The PDK used here is IHP SG13G2 with a modified .lib file: the timing, capacitance and power values were changed, while the .lef, .gds and wire RC files are unchanged. All results below are for the modified .lib, and differ from what the original PDK gives.

==> src/rtl/fault_pkg.sv <==
// Shared severity encoding and defaults for the fault classifier.
package fault_pkg;

  typedef enum logic [1:0] {
    FAULT_NONE     = 2'b00,
    FAULT_MINOR    = 2'b01,
    FAULT_CRITICAL = 2'b10,
    FAULT_MAJOR    = 2'b11
  } fault_e;

  localparam int DEFAULT_CNT_W = 8;

  // Stuck-at dominates everything; two simultaneous minor sources escalate to MAJOR.
  function automatic fault_e classify(input logic illegal_opcode,
                                      input logic invalid_control,
                                      input logic stuck_at_fault);
    fault_e sev;
    if (stuck_at_fault) begin
      sev = FAULT_CRITICAL;
    end else if (illegal_opcode && invalid_control) begin
      sev = FAULT_MAJOR;
    end else if (illegal_opcode || invalid_control) begin
      sev = FAULT_MINOR;
    end else begin
      sev = FAULT_NONE;
    end
    return sev;
  endfunction

endpackage

==> src/rtl/sat_counter.sv <==
// Parameterised saturating up-counter with synchronous active-high reset.
module sat_counter #(
  parameter int W = 8
) (
  input  logic         clk,
  input  logic         rst,
  input  logic         inc,
  output logic [W-1:0] count
);

  localparam logic [W-1:0] MAX_VAL = {W{1'b1}};
  localparam logic [W-1:0] ONE     = {{(W-1){1'b0}}, 1'b1};

  logic [W-1:0] count_q;
  logic [W-1:0] count_d;

  always_comb begin
    count_d = count_q;
    if (inc && (count_q != MAX_VAL)) begin
      count_d = count_q + ONE;
    end
  end

  always_ff @(posedge clk) begin
    if (rst) begin
      count_q <= '0;
    end else begin
      count_q <= count_d;
    end
  end

  assign count = count_q;

endmodule

==> src/rtl/fault_classifier.sv <==
// Registered fault severity classifier with sticky critical latch and halt request.
// Event counters are built only when FAULT_CLASSIFIER_COUNTERS_EN is defined.
module fault_classifier
  import fault_pkg::*;
#(
  parameter int CNT_W = DEFAULT_CNT_W
) (
  input  logic             clk,
  input  logic             rst,
  input  logic             illegal_opcode,
  input  logic             invalid_control,
  input  logic             stuck_at_fault,
  input  logic             fault_clear,
  output logic [1:0]       fault_type,
  output logic             fault_valid,
  output logic             critical_latched,
  output logic             halt_req,
  output logic [CNT_W-1:0] minor_count,
  output logic [CNT_W-1:0] critical_count
);

  fault_e sev_now;

  fault_e fault_type_q;
  fault_e fault_type_d;
  logic   fault_valid_q;
  logic   fault_valid_d;
  logic   critical_q;
  logic   critical_d;

  // A set in the same cycle as a clear must win, so the set term is checked first.
  always_comb begin
    sev_now       = classify(illegal_opcode, invalid_control, stuck_at_fault);
    fault_type_d  = sev_now;
    fault_valid_d = (sev_now != FAULT_NONE);
    critical_d    = critical_q;
    if (sev_now == FAULT_CRITICAL) begin
      critical_d = 1'b1;
    end else if (fault_clear) begin
      critical_d = 1'b0;
    end
  end

  always_ff @(posedge clk) begin
    if (rst) begin
      fault_type_q  <= FAULT_NONE;
      fault_valid_q <= 1'b0;
      critical_q    <= 1'b0;
    end else begin
      fault_type_q  <= fault_type_d;
      fault_valid_q <= fault_valid_d;
      critical_q    <= critical_d;
    end
  end

  assign fault_type       = fault_type_q;
  assign fault_valid      = fault_valid_q;
  assign critical_latched = critical_q;
  assign halt_req         = critical_q;

`ifdef FAULT_CLASSIFIER_COUNTERS_EN
  logic minor_inc;
  logic critical_inc;

  always_comb begin
    minor_inc    = (sev_now == FAULT_MINOR) || (sev_now == FAULT_MAJOR);
    critical_inc = (sev_now == FAULT_CRITICAL);
  end

  sat_counter #(.W(CNT_W)) u_minor_cnt (
    .clk   (clk),
    .rst   (rst),
    .inc   (minor_inc),
    .count (minor_count)
  );

  sat_counter #(.W(CNT_W)) u_critical_cnt (
    .clk   (clk),
    .rst   (rst),
    .inc   (critical_inc),
    .count (critical_count)
  );
`else
  assign minor_count    = '0;
  assign critical_count = '0;
`endif

endmodule

==> config.mk <==
export PLATFORM = ihp-sg13g2
export DESIGN_NAME = fault_classifier
export DESIGN_NICKNAME = d
export VERILOG_FILES = /design/src/rtl/fault_pkg.sv /design/src/rtl/sat_counter.sv /design/src/rtl/fault_classifier.sv
export SDC_FILE = /design/constraint.sdc
export NUM_CORES = 1
export LEC_CHECK = 0
export ABC_AREA = 1
export BUFFER_PORTS_ARGS = -buffer_cell sg13g2_buf_2
export CAP_MARGIN = 20
export CORE_AREA = 20 20 83 86
export CTS_CLUSTER_DIAMETER = 200
export DETAILED_ROUTE_END_ITERATION = 6
export DIE_AREA = 0 0 103 106
export LIB_FILES = /design/modified/sg13g2_stdcell_typ_1p20V_25C.lib
export PLACE_DENSITY_LB_ADDON = 0.1
export SETUP_SLACK_MARGIN = 0.15
export SYNTH_ARGS = -nofsm -noshare
export SYNTH_HDL_FRONTEND = slang
export SYNTH_SLANG_ARGS = --single-unit
export TNS_END_PERCENT = 50
==> constraint.sdc <==
create_clock -name clk -period 0.8 [get_ports clk]
set_input_delay 0.08 -clock clk [delete_from_list [all_inputs] [get_ports clk]]
set_output_delay 0.08 -clock clk [all_outputs]
set_load 0.02 [all_outputs]
==> ihp-sg13g2_excerpts/config.mk <==
# From ihp-sg13g2/config.mk (excerpt)
# A value set with ?= is a default, which the design's own settings replace.
export DONT_USE_CELLS += \
sg13g2_lgcp_1 \
sg13g2_sighold \
sg13g2_slgcp_1 \
sg13g2_dfrbp_2
export MIN_ROUTING_LAYER    ?= Metal2
export MAX_ROUTING_LAYER    ?= Metal5
==> ihp-sg13g2_excerpts/tech.lef <==
# From ihp-sg13g2/lef/sg13g2_tech.lef (excerpt)
LAYER Metal2
  TYPE ROUTING ;
  DIRECTION VERTICAL ;
  PITCH 0.48 ;
  WIDTH 0.20 ;
END Metal2
LAYER Metal3
  TYPE ROUTING ;
  DIRECTION HORIZONTAL ;
  PITCH 0.42 ;
  WIDTH 0.20 ;
END Metal3
LAYER Metal4
  TYPE ROUTING ;
  DIRECTION VERTICAL ;
  PITCH 0.48 ;
  WIDTH 0.20 ;
END Metal4
LAYER Metal5
  TYPE ROUTING ;
  DIRECTION HORIZONTAL ;
  PITCH 0.42 ;
  WIDTH 0.20 ;
END Metal5
# From ihp-sg13g2/lef/sg13g2_stdcell.lef (excerpt)
SITE CoreSite
  CLASS CORE ;
  SIZE 0.48 BY 3.78 ;
END CoreSite
==> ihp-sg13g2_excerpts/setRC.tcl <==
# From ihp-sg13g2/setRC.tcl (excerpt)
# Resistance in kohm and capacitance in pF, per um of wire. Final timing uses extracted values instead.
set_layer_rc -layer Metal2 -resistance 2.53519E-03 -capacitance 1.69121E-04
set_layer_rc -layer Metal3 -resistance 1.54329E-03 -capacitance 1.82832E-04
set_layer_rc -layer Metal4 -resistance 6.31424E-04 -capacitance 1.66454E-04
set_layer_rc -layer Metal5 -resistance 6.84051E-04 -capacitance 8.57431E-05
set_wire_rc -signal -resistance 2.07259E-03 -capacitance 1.73072E-04
set_wire_rc -clock -resistance 2.48603E-03 -capacitance 1.44812E-04
==> ihp-sg13g2_excerpts/modified/cells.lib <==
/* modified .lib (not the original values) */
/* An excerpt, not the whole library; the values are the modified ones that the flow read. Cells:
   for some kinds of gate, the type with the most instances after synthesis of the first run. Some
   cells of the worst setup path after synthesis of the first run are included. Some of that path's
   arcs have their delay table, with only the index points near the path's slews and loads. The
   other tables are samples, cut to their first index points. Other cells, attributes and tables are
   omitted. */
/* /design/modified/sg13g2_stdcell_typ_1p20V_25C.lib (modified) */
library (sg13g2_stdcell_typ_1p20V_25C) {
  delay_model : table_lookup;
  capacitive_load_unit (1,pf);
  leakage_power_unit : "1pW";
  time_unit : "1ns";
  voltage_unit : "1V";
  input_threshold_pct_fall : 50;
  input_threshold_pct_rise : 50;
  nom_voltage : 1.2;
  output_threshold_pct_fall : 50;
  output_threshold_pct_rise : 50;
  slew_lower_threshold_pct_fall : 20;
  slew_lower_threshold_pct_rise : 20;
  slew_upper_threshold_pct_fall : 80;
  slew_upper_threshold_pct_rise : 80;
  power_lut_template (POWER_7x7ds1) {
    variable_1 : input_transition_time;
    variable_2 : total_output_net_capacitance;
  }
  lu_table_template (TIMING_DELAY_7x7ds1) {
    variable_1 : input_net_transition;
    variable_2 : total_output_net_capacitance;
  }
  power_lut_template (passive_POWER_7x1ds1) {
    variable_1 : input_transition_time;
  }
  cell (sg13g2_buf_1) {
    area : 7.2576;
    cell_leakage_power : 179.817;
    pin (X) {
      direction : "output";
      function : "A";
      timing () {
        related_pin : "A";
        timing_sense : positive_unate;
        timing_type : combinational;
        cell_rise (TIMING_DELAY_7x7ds1) {
          index_1 ("0.0186, 0.0966");
          index_2 ("0.001, 0.0234");
          values ( \
            "0.0869766, 0.201801", \
            "0.145205, 0.261149" \
          );
        }
      }
      internal_power () {
        related_pin : "A";
        rise_power (POWER_7x7ds1) {
          index_1 ("0.0186, 0.0966");
          index_2 ("0.001, 0.0234");
          values ( \
            "0.00680016, 0.00728806", \
            "0.00647723, 0.00687714" \
          );
        }
      }
    }
    pin (A) {
      direction : "input";
      capacitance : 0.00319138;
    }
  }
  cell (sg13g2_dfrbpq_1) {
    area : 48.9888;
    cell_leakage_power : 1199.71;
    pin (Q) {
      direction : "output";
      function : "IQ";
      timing () {
        related_pin : "CLK";
        timing_sense : non_unate;
        timing_type : rising_edge;
        cell_rise (TIMING_DELAY_7x7ds1) {
          index_1 ("0.0186, 0.0966, 0.174");
          index_2 ("0.0234, 0.039");
          values ( \
            "0.358921, 0.429093", \
            "0.420717, 0.491077", \
            "0.462105, 0.532447" \
          );
        }
      }
    }
    pin (CLK) {
      direction : "input";
      capacitance : 0.00299125;
      internal_power () {
        rise_power (passive_POWER_7x1ds1) {
          index_1 ("0.0186, 0.0966");
          values ( \
            "0.0101631, 0.00980766" \
          );
        }
      }
    }
    pin (D) {
      direction : "input";
      capacitance : 0.00153319;
    }
    pin (RESET_B) {
      direction : "input";
      capacitance : 0.00549359;
    }
    ff (IQ,IQN) {
      clear : "RESET_B'";
      clocked_on : "CLK";
      next_state : "D";
    }
  }
  cell (sg13g2_inv_1) {
    area : 5.4432;
    cell_leakage_power : 183.339;
    pin (Y) {
      direction : "output";
      function : "!(A)";
      timing () {
        related_pin : "A";
        timing_sense : negative_unate;
        timing_type : combinational;
        cell_rise (TIMING_DELAY_7x7ds1) {
          index_1 ("0.0186, 0.0966");
          index_2 ("0.001, 0.0234");
          values ( \
            "0.0213873, 0.0882928", \
            "0.0414267, 0.132474" \
          );
        }
      }
    }
    pin (A) {
      direction : "input";
      capacitance : 0.00332624;
    }
  }
  cell (sg13g2_nand2_1) {
    area : 7.2576;
    cell_leakage_power : 112.119;
    pin (Y) {
      direction : "output";
      function : "!(A*B)";
      timing () {
        related_pin : "A";
        timing_sense : negative_unate;
        timing_type : combinational;
        cell_rise (TIMING_DELAY_7x7ds1) {
          index_1 ("0.0186, 0.0966");
          index_2 ("0.001, 0.0234");
          values ( \
            "0.0249898, 0.0955463", \
            "0.0480762, 0.142464" \
          );
        }
      }
      timing () {
        related_pin : "B";
        timing_sense : negative_unate;
        timing_type : combinational;
        cell_fall (TIMING_DELAY_7x7ds1) {
          index_1 ("0.174, 0.3294, 0.6408");
          index_2 ("0.001, 0.0234");
          values ( \
            "0.0813683, 0.215995", \
            "0.101566, 0.272345", \
            "0.128397, 0.360025" \
          );
        }
      }
      internal_power () {
        related_pin : "B";
        rise_power (POWER_7x7ds1) {
          index_1 ("0.0186, 0.0966, 0.174");
          index_2 ("0.001, 0.0234, 0.039");
          values ( \
            "0.00274295, 0.00295042, 0.00291571", \
            "0.00252844, 0.002759, 0.00276631", \
            "0.00269203, 0.00267228, 0.00272446" \
          );
        }
      }
    }
    pin (A) {
      direction : "input";
      capacitance : 0.00366513;
    }
    pin (B) {
      direction : "input";
      capacitance : 0.00378221;
    }
  }
  cell (sg13g2_tiehi) {
    area : 7.2576;
    cell_leakage_power : 107.422;
    pin (L_HI) {
      direction : "output";
      function : "1";
    }
  }
}
(results with the modified .lib)
# The excerpt's cells in the synthesized netlist of the first run
[synth_cells_by_type]
columns = ["cell_type", "count", "area_um2"]
rows = [
  ["buf_1", 17, 123.4],
  ["nand2_1", 7, 50.8],
  ["inv_1", 5, 27.2],
  ["dfrbpq_1", 4, 196.0],
  ["tiehi", 1, 7.3],
  ["types not in the excerpt (5)", 8, 72.6],
  ["all cells", 42, 477.2],
]

# Worst setup path after synthesis of the first run, arc by arc
# OpenSTA, ideal clock, no wires.
[synth_launch]
path_type = "register to register"
launch_clk_at_ns = 0.0000
[synth_arcs]
columns = ["cell_type", "arc", "edges", "in_slew_ns", "fanout", "output_load_pF", "arc_delay_ns", "t_out_ns"]
rows = [
  ["dfrbpq_1", "CLK -> Q", "rise -> rise", 0.0000, 3, 0.0272, 0.3611, 0.3611],
  ["nand2_1", "B -> Y", "rise -> fall", 0.1915, 1, 0.0036, 0.0998, 0.4609],
  ["nand2_1", "A -> Y", "fall -> rise", 0.0592, 1, 0.0037, 0.0471, 0.5080],
  ["nand2_1", "A -> Y", "rise -> fall", 0.0370, 1, 0.0033, 0.0500, 0.5580],
  ["inv_1", "A -> Y", "fall -> rise", 0.0381, 1, 0.0015, 0.0281, 0.5861],
]
[synth_path_end]
t_arrival_ns = 0.5861
required_time_ns = 0.6129
setup_slack_ns = 0.0268

(results with the modified .lib)
==> results.ini, run 1 <==
[setup_path]
crit_slowest_cell=dfrbpq_2
worst-path-buf-inv=1
cp_slowest_stage_delay_ns=0.33
cp_data_arrival_time_ns=0.80
path_depth=1
cp_max_fo=3
r2r_setup_slack_ns=0.09
worstReg2RegEnd=critical_latched
reg2reg_depth=4
critPathTopFamily=flip-flops
startpoint=critical_latched
crit_chain=buf_2
required_ns=0.72
critPathLaunchType=flip-flop
crit_end=halt_req
end_kind=output pin
r2r_start=critical_latched
path_class=flip-flop to output pin

[clocking]
clk_pin_slew_ns=0.07
cts_root_buffer=buf_2
htree_levels=1
cts.sinks=4
cts_resized=0
insertion_delay_ns=0.27
cts_hold_buffers=0
cts_buffers=3
cts_buffer_depth=2
cts_tree=done

[logic_synthesis]
yosys_warnings=1
avgSynthCellArea_sq_um=11.4
netlist_instances=42
netlist_area_sq_um=477
ys_ff_latch=4
synth_compound_area_share_pct=0
synth_xor_area_share_pct=0
synth_comb_area_leader=buffers and inverters
synthSimpleGateAreaFrac_pct=16.7
ys_types=10
synth-seq-area-share_pct=41.1
synthMuxAreaShare_pct=0

[global_route]
track_usage_pct=1.61
grt_pass1_vias=233
grt_pass1_wl_um=1610
grt_max_degree=5
antenna_found_initial=0
overflow=0

[drt]
vias_per_cell=3.18
firstDrtPassIters=2
wl_um=1100
ant_nets=0
wl_per_cell_um=19.2
drc_errors=0
drt_iter0_drc=8
num_vias=181

[layout]
nets=64
drive_above_1_share_pct=33.3
antennaDiodeCount=0
final.fill_count=296
syn2layout_area_growth_pct=28.1

[sta]
maxSlewViolCount=0
finalCritPeriodShare_pct=110
final.min_clock_period_ns=0.879
fanout_violations=0
slew_headroom_pct=95.9
final-setup-viol-count=5
clock_skew_ns=0
finalHoldViolations=0
max_freq_mhz=1140
setup_ws_ns=-0.0793
tightest_slew_ns=0.103
rsz0062_at_grt=true

[job]
maxCapViolations=0

[power_and_ir_drop]
power_density_nw_per_um2=848
vdd_drop_max_mv=1.02
leakage_uw=0.362
finalPower_uw=519

[status]
violations=negative setup slack
status=finished, violations left

[hold_path]
hold_class=input port to flip-flop
whs_path_depth=4

[place]
port_buffers=10
pre_cts_slack_ns=0.113
gp_congestion=0.522

[floorplan]
die_y_um=106
ios=27
core_area_sq_um=3770
rows=16
die_area_sq_um=10900
start_util_pct=12.6
die_x_um=103
tap_cells=0

==> cell families after synthesis <==
logic type             count (synthesis)
buffers and inverters                 26
DFF                                    4
other                                  2
and+or+nand+nor                       10
==> final cells by class <==
type | instances | area (sq um) | share of cell area, %
sequential | 4 | 198 | 32.3
tie | 20 | 145 | 23.7
timing repair buffer | 10 | 90.7 | 14.8
clock buffer | 4 | 34.5 | 5.64
multi-input combinational | 10 | 79.8 | 13.1
inverter | 9 | 63.5 | 10.4
==> sequential cells by signal (all words and copies together) (netlist names) <==
signal / flops
fault_type: 2
fault_valid: 1
critical_latched: 1
==> power by group <==
| part | internal [uW] | total [uW] | switching [uW] |
|---|---|---|---|
| Sequential | 258 | 261 | 2.86 |
| Combinational | 26.6 | 90.9 | 64.3 |
| Clock | 103 | 167 | 63.3 |
| Total | 388 | 519 | 130 |
==> cells in the final DEF, fill, tap and decap left out <==
master    synthesis  routed
tielo             1      16
buf_2             0      13
tiehi             1       4
inv_4             2       2
nand3_1           2       2
dfrbpq_1          4       3
buf_1            17       1
inv_2             2       2
nand2_1           7       7
nand2_2           1       1
inv_1             5       5
dfrbpq_2          0       1
==> stage by stage <==
stage,area (sq um),hold WS (ns),TNS (ns),cells,utilization (%)
global route,611,0.0695,-0.607,57,16.2
global placement,577,0.366,0,53,15.3
floorplan,610,0.225,0,60,-
finish,611,0.0605,-0.299,57,16.2
CTS,611,0.0546,-0.398,57,16.2
detailed placement,577,0.365,0,53,15.3
==> cell usage after synthesis <==
cell | number | area share, %
inv_2 | 2 | 3.0
tielo | 1 | 1.5
dfrbpq_1 | 4 | 41
nand3_1 | 2 | 3.8
inv_4 | 2 | 4.6
nand2_2 | 1 | 2.3
inv_1 | 5 | 5.7
tiehi | 1 | 1.5
buf_1 | 17 | 26
nand2_1 | 7 | 11
==> how the worst min path moves through the flow <==
stage / slack (ns) / start / to
3_5_place_dp: 0.37 / rst / critical_latched
2_1_floorplan: 0.22 / stuck_at_fault / fault_type[0]
5_1_grt: 0.07 / rst / critical_latched
3_3_place_gp: 0.37 / rst / critical_latched
4_1_cts: 0.05 / rst / fault_type[1]
6_report: 0.06 / rst / fault_type[1]
==> per-layer routing <==
metal	share of wire, %	global-route usage [%]	vias to the layer above	wire, um
Metal1	-	-	113	-
Metal2	41	3.36	68	446
Metal3	59	3.09	0	648
Metal4	0	0	0	0
Metal5	0	0	-	0
==> timing repair <==
| item | in CTS | in global routing |
|---|---|---|
| setup buffers | 0 | 0 |
| gates cloned | 0 | 0 |
| setup endpoints to repair | 6 | 6 |
Power figures use the tool's default switching activity.
==> run 2, diff against run 1 <==
--- a/config.mk
+++ b/config.mk
@@ -7,7 +7,7 @@
 export LEC_CHECK = 0
 export ABC_AREA = 1
 export BUFFER_PORTS_ARGS = -buffer_cell sg13g2_buf_2
-export CAP_MARGIN = 20
+export CAP_MARGIN = 15
 export CORE_AREA = 20 20 83 86
 export CTS_CLUSTER_DIAMETER = 200
 export DETAILED_ROUTE_END_ITERATION = 6
@@ -18,4 +18,3 @@
 export SYNTH_ARGS = -nofsm -noshare
 export SYNTH_HDL_FRONTEND = slang
 export SYNTH_SLANG_ARGS = --single-unit
-export TNS_END_PERCENT = 50
(results with the modified .lib)
==> run 2 against run 1 <==
Clock power about the same. Final area increased by 3.0%. The flow still finishes with violations (negative setup slack). Critical path depth unchanged. Global-route usage about the same. Die area unchanged. Non-clock buffer count increased by 1. Register-to-register slack got worse by 0.16 ns. Clock-buffer cell count unchanged. Clock skew unchanged. Via count increased by 2.8%. Combinational power increased by 6.1%.
==> results.ini, run 2 (synthesis results as in run 1) <==
[sta]
fanout_violations=0  ; unchanged
maxSlewViolCount=0  ; unchanged
finalHoldViolations=0  ; unchanged
finalSetupTns_ns=-0.387  ; -0.0881 ns
clock_skew_ns=0  ; unchanged
tightest_slew_ns=0.103  ; +0.000000238 ns
final-setup-viol-count=6  ; +1
slew_headroom_pct=95.9  ; unchanged
max_freq_mhz=1130  ; -0.80%
final.min_clock_period_ns=0.886  ; +0.00706 ns
finalCritPeriodShare_pct=111  ; +0.88 points
setup_ws_ns=-0.0864  ; -0.00706 ns
rsz0062_at_grt=true

[floorplan]
die_x_um=103  ; unchanged
ios=27  ; unchanged
rows=16  ; unchanged
die_area_sq_um=10900  ; unchanged
die_y_um=106  ; unchanged
tap_cells=0  ; unchanged
core_area_sq_um=3770  ; unchanged
start_util_pct=12.6  ; unchanged

[clocking]
cts_tree=done
cts_buffer_depth=2  ; unchanged
cts_buffers=3  ; unchanged
insertion_delay_ns=0.27  ; about the same
clk_pin_slew_ns=0.07  ; about the same
htree_levels=1  ; unchanged
cts_hold_buffers=0  ; unchanged
cts.sinks=4  ; unchanged
cts_root_buffer=buf_2

[power_and_ir_drop]
leakage_uw=0.361  ; -0.47%
p_clk_share_pct=31.9  ; -0.3 points
finalPower_uw=524  ; +1.1%
power_density_nw_per_um2=833  ; -1.8%
p_sw_uw=134  ; +2.5%
internal_power_uw=390  ; +0.65%
p_seq_share_pct=49.8  ; -0.5 points
swShare_pct=25.5  ; +0.35 points
vdd_drop_max_mv=1.02  ; about the same
comb_power_share_pct=18.4  ; +0.9 points

[status]
status=finished, violations left
violations=negative setup slack

[drt]
firstDrtPassIters=2  ; unchanged
vias_per_cell=3.21  ; +0.99%
wl_um=1130  ; +3.0%
wirelength_metal2_um=475  ; +6.5%
wl_per_cell_um=19.4  ; +1.2%
drc_errors=0  ; unchanged
ant_nets=0  ; unchanged
drt_iter0_drc=9  ; +1
num_vias=186  ; +2.8%
route.metal3.wl_um=652  ; +0.62%
metal4WireLength_um=0  ; unchanged

[setup_path]
cp_slowest_stage_delay_ns=0.33  ; about the same
r2r_start=critical_latched
path_class=flip-flop to output pin
critPathTopFamily=flip-flops
end_kind=output pin
crit_slowest_cell=dfrbpq_2
required_ns=0.72  ; about the same
cp_data_arrival_time_ns=0.81  ; about the same
worst-path-buf-inv=1  ; unchanged
startpoint=critical_latched
crit_chain=buf_2
cp_max_fo=3  ; unchanged
critPathLaunchType=flip-flop

[layout]
antennaDiodeCount=0  ; unchanged
drive_above_1_share_pct=37.9  ; +4.6 points
final.fill_count=296  ; unchanged
syn2layout_area_growth_pct=31.9
largest_reg_flops=2  ; unchanged
final_util_pct=16.7  ; +0.48 points
final_common_cell=tielo
regArea_sq_um=198  ; unchanged
nets=65  ; +1.6%
layout_common_cells=tielo (16), buf_2 (13), inv_1 (5)
finish.instance_area_sq_um=630  ; +3.0%
multi_input_area_sq_um=90.7  ; +14%

[global_route]
track_usage_pct=1.65  ; +0.039 points
overflow=0  ; unchanged
grt_max_degree=5  ; unchanged
grt_pass1_wl_um=1660  ; +3.2%
antenna_found_initial=0  ; unchanged
grt_pass1_vias=233  ; unchanged

[place]
placed_area_sq_um=577  ; unchanged
pre_cts_slack_ns=0.113  ; unchanged
gp_congestion=0.522  ; unchanged
port_buffers=10  ; unchanged

[hold_path]
hold_start=rst
hold_class=input port to flip-flop

[job]
maxCapViolations=0  ; unchanged

## run 2: cell count changes in the layout (fill, tap and decap cells not counted)
cell	before	now
nand2_2	1	4
buf_1	1	2
nand2_1	7	4
## run 2: timing repair
item	CTS	global route
resized for setup	3	0
endpoints found under the setup margin	6	6
pin swaps	1	0
setup buffers	1	0
## run 2: routing by layer
layer | part of all wire (%) | global-route usage [%]
Metal2 | 42 | 3.63
Metal3 | 58 | 3.03
Metal4 | 0 | 0
Metal5 | 0 | 0
## run 2: layout make-up
cell class | instances | share of cell area (%)
inverters | 9 | 10.1
clock buffers | 4 | 5.48
multi-input cells | 10 | 14.4
tie cells | 20 | 23.1
repair buffers | 11 | 15.6
flip-flops and latches | 4 | 31.4
## run 2: power groups by stage
stage,sequential (uW),combinational [uW],clock (uW)
after global routing,261,107,183
after CTS,261,93.4,171
final,261,96.4,167
after global placement,265,88.3,0
after detailed placement,265,88.2,0
after floorplan,271,72.5,0
## run 2: final timing paths
kind                           end  slack [ns]  depth (start not counted)
setup / recovery          halt_req       -0.09                          1
hold / removal       fault_type[1]        0.07                          4
setup reg to reg  critical_latched       -0.07                          5
hold reg to reg   critical_latched        0.69                          5
## run 2: metrics by stage
| stage | instances | hold slack [ns] |
|---|---|---|
| after floorplan | 60 | 0.225 |
| after global placement | 53 | 0.366 |
| after detailed placement | 53 | 0.365 |
| after CTS | 58 | 0.0618 |
| after global routing | 58 | 0.0640 |
| final | 58 | 0.0672 |
==> run 3, diff against run 2 <==
--- a/config.mk
+++ b/config.mk
@@ -8,10 +8,12 @@
 export ABC_AREA = 1
 export BUFFER_PORTS_ARGS = -buffer_cell sg13g2_buf_2
 export CAP_MARGIN = 15
-export CORE_AREA = 20 20 83 86
+export CELL_PAD_IN_SITES_DETAIL_PLACEMENT = 1
+export CELL_PAD_IN_SITES_GLOBAL_PLACEMENT = 1
+export CORE_AREA = 18 18 81 84
 export CTS_CLUSTER_DIAMETER = 200
 export DETAILED_ROUTE_END_ITERATION = 6
-export DIE_AREA = 0 0 103 106
+export DIE_AREA = 0 0 99 102
 export LIB_FILES = /design/modified/sg13g2_stdcell_typ_1p20V_25C.lib
 export PLACE_DENSITY_LB_ADDON = 0.1
 export SETUP_SLACK_MARGIN = 0.15
(results with the modified .lib)
==> run 3 against run 2 <==
The flow still finishes with violations (negative setup slack). Non-clock buffer count stayed put. Cell count is the same. Combinational power hardly changed. Clock power fell by 4%. Core utilization shrank 0.94 points. Wire length is 8.0% lower. Maximum frequency increased by 1.7%. Via count decreased by 4.3%. Critical path type unchanged. Critical endpoint is now critical_latched.
==> results.ini, run 3 (synthesis results as in run 1) <==
[layout]
largest_reg_flops=2  ; unchanged
antennaDiodeCount=0  ; unchanged
finish.instance_area_sq_um=631  ; +0.29%
syn2layout_area_growth_pct=32.3
drive_above_1_share_pct=39.7  ; +1.7 points
layout_common_cells=tielo (16), buf_2 (13)
final.fill_count=328  ; +11%
nets=65  ; unchanged
final_common_cell=tielo
final_util_pct=15.7  ; -0.94 points

[power_and_ir_drop]
finalPower_uw=519  ; -1.1%
swShare_pct=24.6  ; -0.87 points
p_sw_uw=128  ; -4.5%
vdd_drop_max_mv=1.81  ; +77%
leakage_uw=0.381  ; +5.5%
comb_power_share_pct=18.6  ; +0.2 points
internal_power_uw=391  ; about the same
p_clk_share_pct=31.1  ; -0.8 points
p_seq_share_pct=50.3  ; +0.5 points
power_density_nw_per_um2=822  ; -1.3%

[setup_path]
path_depth=1  ; unchanged
r2r_start=critical_latched
cp_slowest_stage_delay_ns=0.33  ; about the same
worst-path-buf-inv=1  ; unchanged
critPathTopFamily=flip-flops
required_ns=0.72  ; about the same
cp_data_arrival_time_ns=0.79  ; -0.02 ns
reg2reg_depth=5  ; unchanged
critPathLaunchType=flip-flop
crit_chain=buf_2
end_kind=output pin
crit_slowest_cell=dfrbpq_2
path_class=flip-flop to output pin
r2r_setup_slack_ns=-0.06  ; about the same
worstReg2RegEnd=critical_latched
cp_max_fo=3  ; unchanged

[clocking]
cts_buffers=3  ; unchanged
cts.sinks=4  ; unchanged
clk_pin_slew_ns=0.06  ; about the same
cts_root_buffer=buf_2
cts_hold_buffers=0  ; unchanged
cts_tree=done
htree_levels=1  ; unchanged
insertion_delay_ns=0.26  ; about the same
cts_buffer_depth=2  ; unchanged

[drt]
wl_um=1040  ; -8.0%
drt_iter0_drc=11  ; +2
drc_errors=0  ; unchanged
vias_per_cell=3.07  ; -4.3%
firstDrtPassIters=3  ; +1
num_vias=178  ; -4.3%
ant_nets=0  ; unchanged
wl_per_cell_um=17.9  ; -8.0%

[sta]
slew_headroom_pct=95.8  ; about the same
final-setup-viol-count=6  ; unchanged
finalCritPeriodShare_pct=109  ; -1.8 points
final.min_clock_period_ns=0.872  ; -0.0147 ns
fanout_violations=0  ; unchanged
maxSlewViolCount=0  ; unchanged
rsz0062_at_grt=true
finalHoldViolations=0  ; unchanged
tightest_slew_ns=0.105  ; +0.00216 ns
max_freq_mhz=1150  ; +1.7%
clock_skew_ns=0  ; unchanged
setup_ws_ns=-0.0717  ; +0.0147 ns

[hold_path]
whs_path_depth=4  ; unchanged
hold_class=input port to flip-flop
hold_path_end=fault_type[1]
hold_start=rst

[place]
gp_congestion=0.508  ; -2.6%
port_buffers=10  ; unchanged
placed_area_sq_um=577  ; unchanged

[floorplan]
core_area_sq_um=4010  ; +6.2%
tap_cells=0  ; unchanged
die_x_um=99  ; -3.9%
die_y_um=102  ; -3.8%
die_area_sq_um=10100  ; -7.5%
start_util_pct=11.9  ; -0.74 points
ios=27  ; unchanged
rows=17  ; +1

[job]
maxCapViolations=0  ; unchanged

[global_route]
track_usage_pct=1.45  ; -0.20 points
grt_max_degree=5  ; unchanged
antenna_found_initial=0  ; unchanged
grt_pass1_vias=194  ; -17%
overflow=0  ; unchanged
grt_pass1_wl_um=1400  ; -16%

[status]
status=finished, violations left
violations=negative setup slack

## run 3: cell types whose count changed in the layout (fill, tap and decap cells not counted)
cell	change
inv_1	-1
inv_2	+1
## run 3: worst max-delay path by stage
stage | startpoint | end | slack (ns)
6_report | critical_latched | critical_latched | -0.07
5_1_grt | critical_latched | critical_latched | -0.14
4_1_cts | critical_latched | critical_latched | -0.09
3_5_place_dp | critical_latched | critical_latched | 0.11
3_3_place_gp | critical_latched | critical_latched | 0.12
2_1_floorplan | critical_latched | critical_latched | 0.09
## run 3: worst register-to-register path, stage delays in order, from the launching register on
cell and delay, ns:
dfrbpq_2 0.33, buf_1 0.16, nand2_2 0.08, nand2_2 0.04
nand2_2 0.05, inv_2 0.03
## run 3: through the flow
stage	hold WS, ns	TNS [ns]	setup WS (ns)	std cells
2_1_floorplan	0.225	0	0.0916	60
3_3_place_gp	0.371	0	0.119	53
3_5_place_dp	0.375	0	0.114	53
4_1_cts	0.0777	-0.321	-0.0901	57
5_1_grt	0.0690	-0.681	-0.138	58
6_report	0.0816	-0.299	-0.0717	58
## run 3: layout make-up
| class | count | area, sq um | area share [%] |
|---|---|---|---|
| Clock buffer | 4 | 34.5 | 5.46 |
| Sequential cell | 4 | 198 | 31.3 |
| Tie cell | 20 | 145 | 23.0 |
| Timing Repair Buffer | 11 | 98.0 | 15.5 |
| Inverter | 9 | 65.3 | 10.3 |
| Multi-Input combinational cell | 10 | 90.7 | 14.4 |
## run 3: repair_timing
item,4_1_cts,5_1_grt
setup buffers,0,1
resized for setup,0,4
pin swaps,0,1
endpoints found under the setup margin,6,6
## run 3: power groups by stage
| stage | Sequential [uW] | Combinational (uW) | Clock (uW) |
|---|---|---|---|
| 5_1_grt | 261 | 106 | 180 |
| 3_3_place_gp | 265 | 88.2 | 0 |
| 3_5_place_dp | 265 | 88.2 | 0 |
| 4_1_cts | 261 | 88.3 | 165 |
| 2_1_floorplan | 271 | 72.5 | 0 |
| 6_report | 261 | 96.7 | 161 |
## run 3: metal layers
metal | vias to the layer above | GRT usage (%) | routed length, um
Metal1 | 117 | - | -
Metal2 | 61 | 3.67 | 551
Metal3 | 0 | 2.27 | 486
Metal4 | 0 | 0 | 0
Metal5 | - | 0 | 0
